--- config.mk ---
export PLATFORM = ihp-sg13g2
export DESIGN_NAME = pixel_scanout
export DESIGN_NICKNAME = d
export VERILOG_FILES = /design/src/rtl/video_timing_pkg.sv /design/src/rtl/pixel_fifo.sv /design/src/rtl/pixel_scanout.sv
export SDC_FILE = /design/constraint.sdc
export NUM_CORES = 1
export LEC_CHECK = 0
export ABC_AREA = 1
export BUFFER_PORTS_ARGS = -buffer_cell sg13g2_buf_4
export CORE_AREA = 18 18 341 504
export CTS_CLUSTER_DIAMETER = 100
export DETAILED_ROUTE_END_ITERATION = 10
export DIE_AREA = 0 0 359 522
export HOLD_SLACK_MARGIN = 0.12
export PLACE_DENSITY = 0.68
export SYNTH_ARGS = -nofsm -noshare
export SYNTH_HDL_FRONTEND = slang
export SYNTH_SLANG_ARGS = --single-unit
--- constraint.sdc ---
create_clock -name clk -period 2.05 [get_ports clk]
set_input_delay 0.615 -clock clk [delete_from_list [all_inputs] [get_ports clk]]
set_output_delay 0.615 -clock clk [all_outputs]
set_load 0.01 [all_outputs]
--- src/rtl/video_timing_pkg.sv ---
// video_timing_pkg
//   Shared types and constants for the scan-out path.
//   - pixel_t : 12-bit packed pixel {b[11:8], g[7:4], r[3:0]}
//   - 1280x720 CEA-861 default timing, derived totals, counter widths
//   - scan_state_t : FILL/RUN state of the scan-out sequencer
package video_timing_pkg;

  localparam int COLOUR_W = 4;
  localparam int PIXEL_W  = 3 * COLOUR_W;

  typedef struct packed {
    logic [COLOUR_W-1:0] b;
    logic [COLOUR_W-1:0] g;
    logic [COLOUR_W-1:0] r;
  } pixel_t;

  // 720p default timing (pixels / lines)
  localparam int H_ACTIVE_720P = 1280;
  localparam int H_FP_720P     = 110;
  localparam int H_SYNC_720P   = 40;
  localparam int H_BP_720P     = 220;
  localparam int V_ACTIVE_720P = 720;
  localparam int V_FP_720P     = 5;
  localparam int V_SYNC_720P   = 5;
  localparam int V_BP_720P     = 20;

  localparam int H_TOTAL_720P = H_ACTIVE_720P + H_FP_720P + H_SYNC_720P + H_BP_720P; // 1650
  localparam int V_TOTAL_720P = V_ACTIVE_720P + V_FP_720P + V_SYNC_720P + V_BP_720P; // 750

  // Counter widths are fixed so that any timing up to 2047x1023 fits.
  localparam int H_CNT_W = 11;
  localparam int V_CNT_W = 10;

  typedef enum logic {
    ST_FILL = 1'b0,
    ST_RUN  = 1'b1
  } scan_state_t;

endpackage

--- src/rtl/pixel_fifo.sv ---
// pixel_fifo
//   Synchronous single-clock FIFO with registered read data.
//   Ports:
//     clk, reset_n        clock, asynchronous active-low reset (pointers/count only)
//     push, wr_data       write strobe and data
//     pop                 read strobe; rd_data is valid the cycle after a granted pop
//     rd_data             registered read data
//     count, full, empty  occupancy status from registered count
//   A push while full (and not popping) is dropped. A pop while empty is
//   granted only if a push arrives in the same cycle: the incoming word is
//   forwarded straight to rd_data and the count stays unchanged.
module pixel_fifo #(
  parameter int DEPTH = 64,
  parameter int WIDTH = 12
) (
  input  logic                     clk,
  input  logic                     reset_n,
  input  logic                     push,
  input  logic [WIDTH-1:0]         wr_data,
  input  logic                     pop,
  output logic [WIDTH-1:0]         rd_data,
  output logic [$clog2(DEPTH):0]   count,
  output logic                     full,
  output logic                     empty
);

  localparam int PTR_W = $clog2(DEPTH);
  localparam int CNT_W = PTR_W + 1;

  logic [WIDTH-1:0] mem [DEPTH];
  logic [PTR_W-1:0] wr_ptr;
  logic [PTR_W-1:0] rd_ptr;
  logic             push_ok;
  logic             pop_ok;

  assign full    = (count == CNT_W'(DEPTH));
  assign empty   = (count == '0);
  assign pop_ok  = pop && (!empty || push);
  assign push_ok = push && (!full || pop_ok);

  // Storage and read port carry no reset so they map onto block RAM.
  always_ff @(posedge clk) begin
    if (push_ok) begin
      mem[wr_ptr] <= wr_data;
    end
    if (pop_ok) begin
      rd_data <= empty ? wr_data : mem[rd_ptr];
    end
  end

  always_ff @(posedge clk or negedge reset_n) begin
    if (!reset_n) begin
      wr_ptr <= '0;
      rd_ptr <= '0;
      count  <= '0;
    end else begin
      if (push_ok) wr_ptr <= wr_ptr + PTR_W'(1);
      if (pop_ok)  rd_ptr <= rd_ptr + PTR_W'(1);
      case ({push_ok, pop_ok})
        2'b10:   count <= count + CNT_W'(1);
        2'b01:   count <= count - CNT_W'(1);
        default: count <= count;
      endcase
    end
  end

endmodule

--- src/rtl/pixel_scanout.sv ---
// pixel_scanout
//   Buffers upstream pixels in a FIFO and drains them in raster order against
//   a CEA-861 style timing generator (default 1280x720).
//   Ports:
//     clk, reset_n            pixel clock, asynchronous active-low reset
//     write_data, write_ready pixel in and its push strobe
//     can_write               upstream may produce a pixel next cycle
//     vid_r/g/b, vid_hsync, vid_vsync, vid_de   registered video out
//     frame_start             pulse with the first active pixel of a frame
//     underflow, overflow     sticky error flags
//     clear_status            synchronous clear of both flags
//   Build option: define SCANOUT_OUTREG_EN to add a second output register on
//   all vid_* outputs and frame_start (latency 2 instead of 1).
module pixel_scanout
  import video_timing_pkg::*;
#(
  parameter int FIFO_DEPTH = 64,
  parameter int PREFILL    = 32,
  parameter int H_ACTIVE   = H_ACTIVE_720P,
  parameter int H_FP       = H_FP_720P,
  parameter int H_SYNC     = H_SYNC_720P,
  parameter int H_BP       = H_BP_720P,
  parameter int V_ACTIVE   = V_ACTIVE_720P,
  parameter int V_FP       = V_FP_720P,
  parameter int V_SYNC     = V_SYNC_720P,
  parameter int V_BP       = V_BP_720P
) (
  input  logic                clk,
  input  logic                reset_n,
  input  logic [PIXEL_W-1:0]  write_data,
  input  logic                write_ready,
  output logic                can_write,
  output logic [COLOUR_W-1:0] vid_r,
  output logic [COLOUR_W-1:0] vid_g,
  output logic [COLOUR_W-1:0] vid_b,
  output logic                vid_hsync,
  output logic                vid_vsync,
  output logic                vid_de,
  output logic                frame_start,
  output logic                underflow,
  output logic                overflow,
  input  logic                clear_status
);

  localparam int CNT_W = $clog2(FIFO_DEPTH) + 1;

  localparam logic [H_CNT_W-1:0] H_ACT      = H_CNT_W'(H_ACTIVE);
  localparam logic [H_CNT_W-1:0] H_SYNC_BEG = H_CNT_W'(H_ACTIVE + H_FP);
  localparam logic [H_CNT_W-1:0] H_SYNC_END = H_CNT_W'(H_ACTIVE + H_FP + H_SYNC);
  localparam logic [H_CNT_W-1:0] H_LAST     = H_CNT_W'(H_ACTIVE + H_FP + H_SYNC + H_BP - 1);
  localparam logic [V_CNT_W-1:0] V_ACT      = V_CNT_W'(V_ACTIVE);
  localparam logic [V_CNT_W-1:0] V_SYNC_BEG = V_CNT_W'(V_ACTIVE + V_FP);
  localparam logic [V_CNT_W-1:0] V_SYNC_END = V_CNT_W'(V_ACTIVE + V_FP + V_SYNC);
  localparam logic [V_CNT_W-1:0] V_LAST     = V_CNT_W'(V_ACTIVE + V_FP + V_SYNC + V_BP - 1);

  scan_state_t        state_reg, state_next;
  logic [H_CNT_W-1:0] h_reg, h_next;
  logic [V_CNT_W-1:0] v_reg, v_next;

  logic [CNT_W-1:0]   fifo_count;
  logic               fifo_full;
  logic               fifo_empty;
  pixel_t             fifo_rd_data;

  logic               running;
  logic               active;
  logic               hsync_now;
  logic               vsync_now;
  logic               first_now;

  // First output stage: control bits registered alongside the FIFO read.
  logic               de_s1, hs_s1, vs_s1, fs_s1, pix_ok_s1;
  pixel_t             pix_s1;

  pixel_fifo #(
    .DEPTH (FIFO_DEPTH),
    .WIDTH (PIXEL_W)
  ) u_fifo (
    .clk     (clk),
    .reset_n (reset_n),
    .push    (write_ready),
    .wr_data (write_data),
    .pop     (active),
    .rd_data (fifo_rd_data),
    .count   (fifo_count),
    .full    (fifo_full),
    .empty   (fifo_empty)
  );

  assign can_write = (fifo_count <= CNT_W'(FIFO_DEPTH - 2));

  always_comb begin
    running   = (state_reg == ST_RUN);
    active    = running && (h_reg < H_ACT) && (v_reg < V_ACT);
    hsync_now = running && (h_reg >= H_SYNC_BEG) && (h_reg < H_SYNC_END);
    vsync_now = running && (v_reg >= V_SYNC_BEG) && (v_reg < V_SYNC_END);
    first_now = active && (h_reg == '0) && (v_reg == '0);
  end

  always_comb begin
    state_next = state_reg;
    h_next     = h_reg;
    v_next     = v_reg;
    if (state_reg == ST_FILL) begin
      h_next = '0;
      v_next = '0;
      if (fifo_count >= CNT_W'(PREFILL)) state_next = ST_RUN;
    end else if (h_reg == H_LAST) begin
      h_next = '0;
      v_next = (v_reg == V_LAST) ? '0 : v_reg + V_CNT_W'(1);
    end else begin
      h_next = h_reg + H_CNT_W'(1);
    end
  end

  always_ff @(posedge clk or negedge reset_n) begin
    if (!reset_n) begin
      state_reg <= ST_FILL;
      h_reg     <= '0;
      v_reg     <= '0;
    end else begin
      state_reg <= state_next;
      h_reg     <= h_next;
      v_reg     <= v_next;
    end
  end

  always_ff @(posedge clk or negedge reset_n) begin
    if (!reset_n) begin
      de_s1     <= 1'b0;
      hs_s1     <= 1'b0;
      vs_s1     <= 1'b0;
      fs_s1     <= 1'b0;
      pix_ok_s1 <= 1'b0;
    end else begin
      de_s1     <= active;
      hs_s1     <= hsync_now;
      vs_s1     <= vsync_now;
      fs_s1     <= first_now;
      // Read data is only meaningful when the pop was granted; an
      // underflowing pop leaves rd_data stale, so it is masked to black.
      pix_ok_s1 <= active && (!fifo_empty || write_ready);
    end
  end

  assign pix_s1 = pix_ok_s1 ? fifo_rd_data : '0;

  // Sticky flags: a new event in the same cycle as a clear keeps the flag set.
  always_ff @(posedge clk or negedge reset_n) begin
    if (!reset_n) begin
      underflow <= 1'b0;
      overflow  <= 1'b0;
    end else begin
      underflow <= (underflow && !clear_status) || (active && fifo_empty && !write_ready);
      overflow  <= (overflow  && !clear_status) || (write_ready && fifo_full && !active);
    end
  end

`ifdef SCANOUT_OUTREG_EN
  logic   de_s2, hs_s2, vs_s2, fs_s2;
  pixel_t pix_s2;

  always_ff @(posedge clk or negedge reset_n) begin
    if (!reset_n) begin
      de_s2  <= 1'b0;
      hs_s2  <= 1'b0;
      vs_s2  <= 1'b0;
      fs_s2  <= 1'b0;
      pix_s2 <= '0;
    end else begin
      de_s2  <= de_s1;
      hs_s2  <= hs_s1;
      vs_s2  <= vs_s1;
      fs_s2  <= fs_s1;
      pix_s2 <= pix_s1;
    end
  end

  assign vid_r       = pix_s2.r;
  assign vid_g       = pix_s2.g;
  assign vid_b       = pix_s2.b;
  assign vid_de      = de_s2;
  assign vid_hsync   = hs_s2;
  assign vid_vsync   = vs_s2;
  assign frame_start = fs_s2;
`else
  assign vid_r       = pix_s1.r;
  assign vid_g       = pix_s1.g;
  assign vid_b       = pix_s1.b;
  assign vid_de      = de_s1;
  assign vid_hsync   = hs_s1;
  assign vid_vsync   = vs_s1;
  assign frame_start = fs_s1;
`endif

endmodule

After elaboration in Yosys (flattened, before gate mapping)
Memories as Yosys holds them, arrays and structs flattened. Cells that the tools add are included. W data, S select, Z words.

Register bits: 60. Memory bits (writable): 768. Input port bits: 16. Output and inout bits: 19. Word-level logic and storage cells: 76. Memories kept: 1.

$add $sub $neg: 6. Magnitude comparators: 8. Equality and inequality tests: 6. Multiplexer cells: 12. Reductions and logical operators: 29.

Memory list: u_fifo.mem (words 64, bits a word 12, rd ports 1, clocked after memory_dff 0, write ports 1, line pixel_fifo.sv:30) `logic [WIDTH-1:0] mem [DEPTH];`.

Operator list (number): $mux W10 (3); $mux W12 (2); $lt A11 B11 Y1 const B (2); $mux W11 (2); $lt A10 B10 Y1 const B (2); $logic_and A1 B1 Y1 (16); $pmux W7 S2 (1); $add A6 B1 Y6 const B (2); $add A11 B1 Y11 const B (1); $eq A11 B11 Y1 const B (1); $ge A11 B11 Y1 const B (1); $logic_not A11 Y1 (1); $add A10 B1 Y10 const B (1); $eq A10 B10 Y1 const B (1); $ge A10 B10 Y1 const B (1); $logic_not A10 Y1 (1); $add A7 B1 Y7 const B (1); $eq A7 B7 Y1 const B (1); $ge A7 B6 Y1 const B (1); $le A7 B6 Y1 const B (1); $logic_not A7 Y1 (1); $sub A7 B1 Y7 const B (1); $logic_not A1 Y1 (5); $logic_or A1 B1 Y1 (4); other kinds (5) (8).

Longest topological paths before layout
Gate-level depths: netlist of the first run.

Word-level depth: 8. Gate-level depth with buffers: 17. Gate-level depth less buffers: 14.

Hierarchy
From an unflattened synthesis of the first run, not the netlist that was laid out.

Cell total of the unflattened synthesis: 4558. Area, all modules: 73083.7 um^2.

Modules (own cells, without submodules): pixel_fifo (instances 1, cells an instance 4344, area each 70140.8 um^2, sequential area each 39142.1 um^2); pixel_scanout (instances 1, cells an instance 214, area each 2942.9 um^2, sequential area each 1420.7 um^2).

Worst setup path before layout of the first run
Ideal clock, no wire load.

Path type: input-to-reg. From: input write_ready. To: register u_fifo.count[6]. Arrival time: 1.398 ns. Required time: 1.929 ns. Setup slack: 0.532 ns. Stages: 10. Path buffers: 1. Cell sequence: inv_1 -> nand3_1 -> buf_8 -> xnor2_1 -> nor2b_2 -> nand2_1 -> nand2b_2 -> inv_1 -> nor3_1 -> nor2_1.

Cells in the longest elaborated chain, start to end: 6. Elaborated cells between the ends (all ways): 8.

Ends and longest elaborated chain: from (decl) (line pixel_scanout.sv:31) `input logic write_ready,`; $logic_or A1 B1 Y1 (line pixel_fifo.sv:38) `assign pop_ok = pop && (!empty || push);`; $logic_and A1 B1 Y1 (line pixel_fifo.sv:38); $logic_or A1 B1 Y1 (line pixel_fifo.sv:39) `assign push_ok = push && (!full || pop_ok);`; $logic_and A1 B1 Y1 (line pixel_fifo.sv:39); $eq A2 B1 Y1 or $eq A2 B2 Y1 (tied branches) (line pixel_fifo.sv:59) `case ({push_ok, pop_ok})`; $pmux W7 S2 or $reduce_bool A2 Y1 (tied branches); to (signal assigned) (line pixel_fifo.sv:60) `2'b10: count <= count + CNT_W'(1);`; to (signal assigned) (line pixel_fifo.sv:61) `2'b01: count <= count - CNT_W'(1);`; to (signal assigned) (line pixel_fifo.sv:62) `default: count <= count;`; to (decl) (line pixel_fifo.sv:22) `output logic [$clog2(DEPTH):0] count,`.

Parallel ways exist; a longest one is shown, timed or not. A chain may end at the register's enable or synchronous reset.

Final worst setup path of the first run
From: register h_reg[8]. To: memory u_fifo.mem[11][5].

Cells in the longest elaborated chain, start to end: 8.

Ends and longest elaborated chain: from (decl) (line pixel_scanout.sv:57) `logic [H_CNT_W-1:0] h_reg, h_next;`; from (signal assigned) (line pixel_scanout.sv:123) `h_reg <= h_next;`; $lt A11 B11 Y1 (line pixel_scanout.sv:94) `active = running && (h_reg < H_ACT) && (v_reg < V_ACT);`; $logic_and A1 B1 Y1 (2 in series) (line pixel_scanout.sv:94); via active (line pixel_scanout.sv:66) `logic active;`; $logic_and A1 B1 Y1 (line pixel_fifo.sv:38); $logic_or A1 B1 Y1 (line pixel_fifo.sv:39); $logic_and A1 B1 Y1 (line pixel_fifo.sv:39); $mux W1 (line pixel_fifo.sv:43) `if (push_ok) begin`; $mux W1 (implied by the code) (line pixel_fifo.sv:44) `mem[wr_ptr] <= wr_data;`; to (decl) (line pixel_fifo.sv:30).

The timed path passes the listed nets, and every way through them passes these cells.

==> metrics, run 1 <==
Syn Inst Count ~4600; clk sinks 828; Final nets 5729; Die X 359 um; commonest non-fill, non-tap cell in the layout nand2_1; antenna cell count 0; post-route DRC violation count 0; max-fanout violation count 1; largest net degree at the start of global routing 17; Clock transition at path regs 30 ps; Worst Setup Slack, final around 120 ps; CTS Buf Count 121; DR WL/cell ~29 um; share of layout cells above drive strength 1 8.042%; critical setup path kind flip-flop to flip-flop; Synth area leader dfrbpq_1; R2R Path End u_fifo.mem[11][5]; Worst Hold Margin 281.6 ps; tap cells 0; max reg flops 768; failing checks fanout limit; Hold Buf Count CTS 0; CP Capture Type flip-flop; average size of a mapped cell 16.96 um2; Finish-stage setup viols 0; post-synthesis cell type count 34; Hold Crit Start h_reg[0]; headroom to the max-slew limit 77.73%; WL Metal3 between 60 and 70 mm; unrepaired setup endpoints after global routing no; worst r2r path cells 13; R2R setup slack 120 ps; Area Growth Syn to Fin 11.73%; mapped cell area between 0.07 and 0.08 mm2; ranking of synthesized cells by area dfrbpq_1 52%, o21ai_1 9.6%, nand2_1 9.5%; total grt overflow 0; # IOs 35; full die area 0.1874 mm2; DRT Wirelength 164.2 mm; initial antenna violation count 0; post-synthesis sequential area ratio 52.44%; DRT Pass-1 Iters 5; hold crit path type flip-flop to flip-flop; Max Fanout on Critical Path 8; maxcap violations 0; worst vdd ir between 15000 and 20000 uV; Final ANT Viol Nets 0; vias in the first global route 33110; share of the synthesized area in the top cell type 52.44%; CTS root buffer buf_16; Finished Cell Area 0.08642 mm2; worst min-delay path endpoint h_reg[0]; CTS H-tree lvls 4; # port buffers 34; Die Y 522 um; crit share post-route 93.97%; global-route wire length before repair 244.0 mm; vias per cell 6.084; worst reg2reg startpoint h_reg[8]; Worst Path Required around 2300 ps; Finished Layout Cells 5720; Starting Density 49.56%; Core Rows 128; Leak 4817 nW; gpl congestion 0.5010; Ys Warns 1; Initial DRC Count approximately 2400; DP Worst Slack -116.0 ps; HPWL Detailed 126.0 mm; wire length on Metal4 10.69 mm; Clock Latency Late Sink 370 ps; wire length on Metal2 87.92 mm; status finished with violations; Final min period about 1900 ps; worst slew pin tran 558.5 ps; Core ar. 0.1561 mm2; clock buffer depth 3; CP arrival approximately 2100 ps; pwr/cell area roughly 700 mW/mm2; most frequent cells in the layout 1008 x nand2_1, 826 x dfrbpq_1, 819 x o21ai_1; Fin. Hold Viols 0; via count 34800; GR Util All Layers 11.26%; Worst Skew 16.46 ps; placed cell areas roughly 0.080 mm2; number of synthesized register bits 828; placed insts between 5000 and 6000; Pins Over Slew Limit 0; Max Freq 519.1 MHz; crit path launch type flip-flop; Hold Path Depth 1; final setup TNS 0 ps; TritonCTS clock tree done
[power by group]
part	switching [mW]	total, mW	internal [mW]
Combinational	9.06	14.6	5.54
Clock	4.84	14.0	9.13
Sequential	2.04	32.0	30.0
Total	15.9	60.6	44.6
[cell families after synthesis]
logic type	count (synthesis)	share of synthesized area, %
AO/OA/AOI/OAI	1066	12.67
AND/OR/NAND/NOR	2062	22.02
other	1	0.009383
flip-flops	828	52.44
buffers and inverters	591	12.61
XOR/XNOR	13	0.2440
[final cells by class]
cell class	instances	area, um2
multi-input combinational	3141	27030
inverter	119	704.0
tie	780	5661
sequential	828	40570
clock inverter	1	10.89
timing repair buffer	722	6594
fill	8616	69650
clock buffer	129	5851
[cells in the mapped netlist]
master and number:
nor3_1 28, and2_1 1, buf_4 27, nand2b_1 332
o21ai_1 819, buf_2 82, nand2_1 1011, a21o_1 1
a21oi_1 192, a22oi_1 47, nor2_2 8, buf_1 171
nand4_1 7, nor3_2 6, nor4_1 4, inv_2 7
a221oi_1 5, inv_4 4, tiehi 1, nand2b_2 1
dfrbpq_1 828, buf_8 93, xnor2_1 13, inv_8 1
inv_1 107, buf_16 99, nor2b_2 1, nand3_1 538
a21oi_2 2, nand3b_1 2, and3_1 4, nor2b_1 4
nor2_1 43, nand2_2 72
[worst max-delay path by stage]
| stage | start | slack (ps) | endpoint |
|---|---|---|---|
| floorplan | write_ready | 530 | u_fifo.count[6] |
| global placement | write_ready | -140 | u_fifo.wr_ptr[5] |
| detailed placement | u_fifo.rd_ptr[1] | -120 | u_fifo.rd_data[9] |
| CTS | u_fifo.rd_ptr[0] | 6 | u_fifo.rd_data[9] |
| global route | h_reg[8] | 0.7 | u_fifo.mem[11][5] |
| finish | h_reg[8] | 120 | u_fifo.mem[11][5] |
[what timing repair did]
item / 4_1_cts / 5_1_grt
setup buffers: 0 / 10
pin swaps: 5 / 9
endpoints found under the setup margin: 6 / 25
gates resized for setup: 9 / 19
[through the flow]
step	power [mW]	util (%)
6_report	60.57	55.37
5_1_grt	63.11	55.37
4_1_cts	60.42	55.29
3_5_place_dp	46.43	51.51
3_3_place_gp	46.11	51.51
2_1_floorplan	41.05	-
[worst max-delay path: stages, from the launching register on]
cell and delay (ps):
dfrbpq_1 210, o21ai_1 170, nand2_2 80, nor2_2 90, inv_4 40, nand2_2 40
nand2_2 140, inv_4 90, nand2_2 140, nor3_2 110, buf_2 190, nand2_2 210
buf_1 170, o21ai_1 110
[layer usage]
layer	vias up	share of wire, %	track usage (%)
Metal1	17360	-	-
Metal5	-	0.13	0.02017
Metal2	16200	54	29.23
Metal4	26	6.5	0.6884
Metal3	1221	40	16.32
(Power assumes the default switching activity.)
==> run 2, diff against run 1 <==
==> constraint.sdc (replaced) <==
create_clock -name clk -period 2.1 [get_ports clk]
set_input_delay 0.63 -clock clk [delete_from_list [all_inputs] [get_ports clk]]
set_output_delay 0.63 -clock clk [all_outputs]
set_load 0.01 [all_outputs]
==> metrics, run 2 (synthesis results as in run 1) <==
full die area 0.1874 mm2; vias in the first global route 33010; Hold Crit Start u_fifo.mem[9][7]; critical setup path kind flip-flop to flip-flop; CP Capture Type flip-flop; worst vdd ir 25350 uV; cell mode on critical path nand3_1; Metal4 Usage GRT 0.7151%; Final Core Density 55.14%; DP Worst Slack around 11 ps; maxcap violations 0; Crit. Startpoint u_fifo.rd_ptr[1]; most frequent cells in the layout 1009 x nand2_1, 827 x dfrbpq_1, 819 x o21ai_1; initial antenna violation count 0; Area Growth Syn to Fin 11.25%; antenna cell count 0; placed cell areas 0.08015 mm2; Die Y roughly 520 um; Core Rows 128; DRT Wirelength 164.6 mm; # port buffers 34; status finished with violations; busiest grt layer Metal2; largest net degree at the start of global routing 17; Initial DRC Count 2353; area occupied by multi-input gates 0.02703 mm2; CTS root buffer buf_16; Die X roughly 360 um; Leak 4844 nW; grt Metal3 use 16.41%; Worst Skew 13.41 ps; delay-heaviest family, CP buffers and inverters; max-fanout violation count 1; DRT Pass-1 Iters 5; worst slew pin tran 599.9 ps; Fin. Hold Viols 0; Max Freq 503.3 MHz; Clock Latency Late Sink 370 ps; commonest non-fill, non-tap cell in the layout nand2_1; crit path launch type flip-flop; CP bufs+invs 6; post-route DRC violation count 0; Finished Layout Cells 5702; gpl congestion 0.5503; GR Util All Layers ~11%; register area 0.04056 mm2; DR WL/cell 28.86 um; Hold Buf Count CTS 0; global-route wire length before repair 243.1 mm; HPWL Detailed 126.7 mm; pwr/cell area a little under 700 mW/mm2; max reg flops 768; # IOs 35; Finish-stage setup viols 0; Pins Over Slew Limit 0; total grt overflow 0; Core ar. 0.1561 mm2; crit share post-route 94.62%; R2R setup slack 110 ps; Worst Setup Slack, final 113.1 ps; Worst Path Required 2320 ps; critical-path cell list inv_1, buf_2, buf_2, buf_2, buf_1, buf_1, nand3_1, nand3_1, nand3_1, nand3_1, nand3_1, nand3_1, nand2_1, o21ai_1; Final nets ~5700; vias per cell 6.052; CTS H-tree lvls 4; Final ANT Viol Nets 0; unrepaired setup endpoints after global routing no; Fill cells between 8000 and 9000; placed insts 5572; clk sinks 828; Starting Density 49.56%; share of layout cells above drive strength 1 7.699%; via count between 30000 and 40000; Worst path max stage delay 210 ps; tap cells 0; worst reg2reg startpoint u_fifo.rd_ptr[1]; Clock transition at path regs 30 ps; failing checks fanout limit; hold crit path type flip-flop to flip-flop; Metal2 GRT Util 29.01%; Finished Cell Area 0.08605 mm2; CTS Buf Count ~120; TritonCTS clock tree done; headroom to the max-slew limit about three quarters; clock buffer depth 3; Max Fanout on Critical Path 8; Critical Path Slowest Stage Cell dfrbpq_1; Final min period 1987 ps; CP arrival ~2200 ps
run 2: changes by cell type in the layout (fill, tap and decap cells not counted), moves of 2 or more:
| cell | previous run | this run |
|---|---|---|
| inv_1 | 104 | 106 |
| buf_2 | 105 | 112 |
| buf_4 | 77 | 63 |
| buf_8 | 37 | 26 |
run 2: worst reg2reg max path: stages (launching register included):
cell	delay (ps)
dfrbpq_1	210
inv_1	70
buf_2	140
buf_2	130
buf_2	140
buf_1	170
buf_1	150
nand3_1	100
nand3_1	80
nand3_1	190
nand3_1	100
nand3_1	150
nand3_1	80
nand2_1	80
o21ai_1	60
run 2: cell type report:
type / count / area share [%]
Clock buffer: 129 / 6.800
Clock inverter: 1 / 0.01265
Inverter: 119 / 0.8097
Multi-Input combinational cell: 3141 / 31.41
Sequential cell: 828 / 47.14
Tie cell: 780 / 6.579
Timing Repair Buffer: 704 / 7.243
run 2: timing repair:
item,4_1_cts,5_1_grt
setup buffers,0,0
resized for setup,0,13
setup endpoints to repair,0,13
run 2: path summary, 6_finish.rpt:
kind	endpoint	depth (start not counted)
worst max-delay path	u_fifo.rd_data[2]	14
worst min-delay path	u_fifo.mem[9][7]	2
worst max register to register	u_fifo.rd_data[2]	14
worst min register to register	u_fifo.mem[9][7]	2
max in group asynchronous	u_fifo.count[3]	4
min in group asynchronous	h_reg[4]	1
run 2: power by group:
group	switching (mW)	internal [mW]
sequential	1.95	29.2
combinational	8.88	5.23
clock	4.72	8.91
total	15.6	43.4
run 2: metal layers:
layer | part of all wire, % | wire [um]
Metal5 | 0.12 | 194
Metal3 | 40 | 65850
Metal4 | 6.9 | 11290
Metal2 | 53 | 87210
run 2: stage by stage:
stage | power (mW) | hold WS, ps | setup TNS (ps)
floorplan | 40.08 | 256.8 | 0
global placement | 44.84 | 274.7 | -15.63
detailed placement | 45.19 | 278.0 | 0
CTS | 58.81 | 286.6 | 0
global route | 61.40 | 293.2 | 0
finish | 58.94 | 283.1 | 0
==> run 3, diff against run 2 <==
--- a/config.mk
+++ b/config.mk
@@ -6,13 +6,13 @@
 export NUM_CORES = 1
 export LEC_CHECK = 0
 export ABC_AREA = 1
-export BUFFER_PORTS_ARGS = -buffer_cell sg13g2_buf_4
 export CORE_AREA = 18 18 341 504
 export CTS_CLUSTER_DIAMETER = 100
 export DETAILED_ROUTE_END_ITERATION = 10
 export DIE_AREA = 0 0 359 522
+export DONT_BUFFER_PORTS = 1
 export HOLD_SLACK_MARGIN = 0.12
-export PLACE_DENSITY = 0.68
+export PLACE_DENSITY = 0.67
 export SYNTH_ARGS = -nofsm -noshare
 export SYNTH_HDL_FRONTEND = slang
 export SYNTH_SLANG_ARGS = --single-unit
==> metrics, run 3 (synthesis results as in run 1) <==
# port buffers 0; cell mode on critical path nand3_1; CP arrival 2180 ps; share of layout cells above drive strength 1 ~7%; total grt overflow 0; unrepaired setup endpoints after global routing no; Leak 4858 nW; critical-path cell list inv_1, buf_2, buf_1, buf_1, nand3_1, nand3_1, nand3_1, nand3_1, nand3_1, buf_2, nand3_1, nand2_1, o21ai_1; via count 34580; status finished with violations; worst r2r path cells 13; headroom to the max-slew limit 79.26%; antenna cell count 0; Area Growth Syn to Fin 10.39%; Max Fanout on Critical Path 8; Fill cells approximately 8700; placed cell areas 0.07941 mm2; worst vdd ir 25760 uV; Starting Density 49.56%; initial antenna violation count 0; Final Core Density 54.71%; Final nets 5667; placed insts 5520; DRT Pass-1 Iters 5; Pins Over Slew Limit 0; CTS root buffer buf_16; final setup TNS 0 ps; Worst Hold Margin ~280 ps; max reg flops ~770; crit share post-route 93.14%; maxcap violations 0; critical setup path kind flip-flop to flip-flop; Finished Cell Area 0.08538 mm2; Finish-stage setup viols 0; worst slew pin tran 520.1 ps; # IOs 35; Finished Layout Cells about 5700; max-fanout violation count 1; Clock transition at path regs 20 ps; CTS H-tree lvls 4; Die X approximately 360 um; Die Y 522 um; Core ar. around 0.16 mm2; Worst Path Required 2320 ps; largest net degree at the start of global routing 49; CTS Buf Count 121; DR WL/cell 29.69 um; Clock Latency Late Sink 370 ps; full die area 0.1874 mm2; TritonCTS clock tree done; pwr/cell area 688.7 mW/mm2; crit path launch type flip-flop; Setup crit end u_fifo.rd_data[2]; Fin. Hold Viols 0; hold crit path type flip-flop to flip-flop; Worst path max stage delay 230 ps; GR Util All Layers 11.52%; Crit. Startpoint u_fifo.rd_ptr[1]; R2R setup slack 140 ps; Core Rows 128; clock buffer depth 3; global-route wire length before repair 247.2 mm; HPWL Detailed about 130 mm; Critical Path Slowest Stage Cell buf_1; Max Freq 511.3 MHz; Initial DRC Count 2526; Final ANT Viol Nets 0; CP Capture Type flip-flop; DRT Wirelength between 150 and 200 mm; vias per cell 6.110; commonest non-fill, non-tap cell in the layout nand2_1; Final min period 1956 ps; clk sinks 828; R2R Path End u_fifo.rd_data[2]; gpl congestion 0.4895; most frequent cells in the layout 1011 x nand2_1, 827 x dfrbpq_1, 819 x o21ai_1; vias in the first global route around 33000; post-route DRC violation count 0; Worst Skew 21.84 ps; failing checks fanout limit; tap cells 0; worst reg2reg startpoint u_fifo.rd_ptr[1]
[run 3: worst min path at each step]
stage / start / end / slack (ps) / cells after the start
2_1_floorplan: h_reg[0] / h_reg[0] / 260 / 1
3_3_place_gp: u_fifo.mem[29][2] / u_fifo.mem[29][2] / 270 / 2
3_5_place_dp: u_fifo.mem[57][7] / u_fifo.mem[57][7] / 280 / 2
4_1_cts: u_fifo.mem[21][8] / u_fifo.mem[21][8] / 290 / 2
5_1_grt: u_fifo.mem[0][7] / u_fifo.mem[0][7] / 300 / 2
6_report: u_fifo.mem[5][6] / u_fifo.mem[5][6] / 280 / 2
[run 3: critical path: cells and delay by family (launching register included)]
family / cells / cell delay [ps]
flops: 1 / 180
buf+inv: 5 / 840
simple gates: 7 / 770
compound gates: 1 / 40
[run 3: report_power, final]
| group | internal (mW) | switching [mW] |
|---|---|---|
| Combinational | 5.11 | 8.87 |
| Clock | 8.91 | 4.72 |
| Sequential | 29.2 | 1.95 |
[run 3: layout make-up]
| class | count | area (um2) | area share, % |
|---|---|---|---|
| inverter | 119 | 694.9 | 0.8139 |
| clock buffer | 129 | 5851 | 6.853 |
| multi-input combinational | 3141 | 27020 | 31.65 |
| timing repair buffer | 660 | 5570 | 6.524 |
| tie | 780 | 5661 | 6.630 |
| sequential | 828 | 40560 | 47.51 |
| clock inverter | 2 | 14.52 | 0.01700 |
[run 3: layer usage]
metal   routed length, um  vias to the layer above  global-route usage [%]
Metal4              10600                       12                  0.6485
Metal2              88970                    16120                   29.60
Metal5                 50                        -                       0
Metal1                  -                    17240                       -
Metal3              68390                     1212                   17.00
[run 3: repair_timing]
item	CTS	global route
setup buffers	0	8
setup endpoints to repair	0	19
resized for setup	0	16
endpoints found under the hold margin	0	0
hold buffers	0	0
[run 3: per-stage QoR]
| stage | power (mW) | worst slack, ps |
|---|---|---|
| 2_1_floorplan | 40.08 | 566.7 |
| 3_3_place_gp | 44.72 | 20.99 |
| 3_5_place_dp | 45.02 | 24.50 |
| 4_1_cts | 58.65 | 3.769 |
| 5_1_grt | 61.31 | 7.201 |
| 6_report | 58.80 | 144.0 |
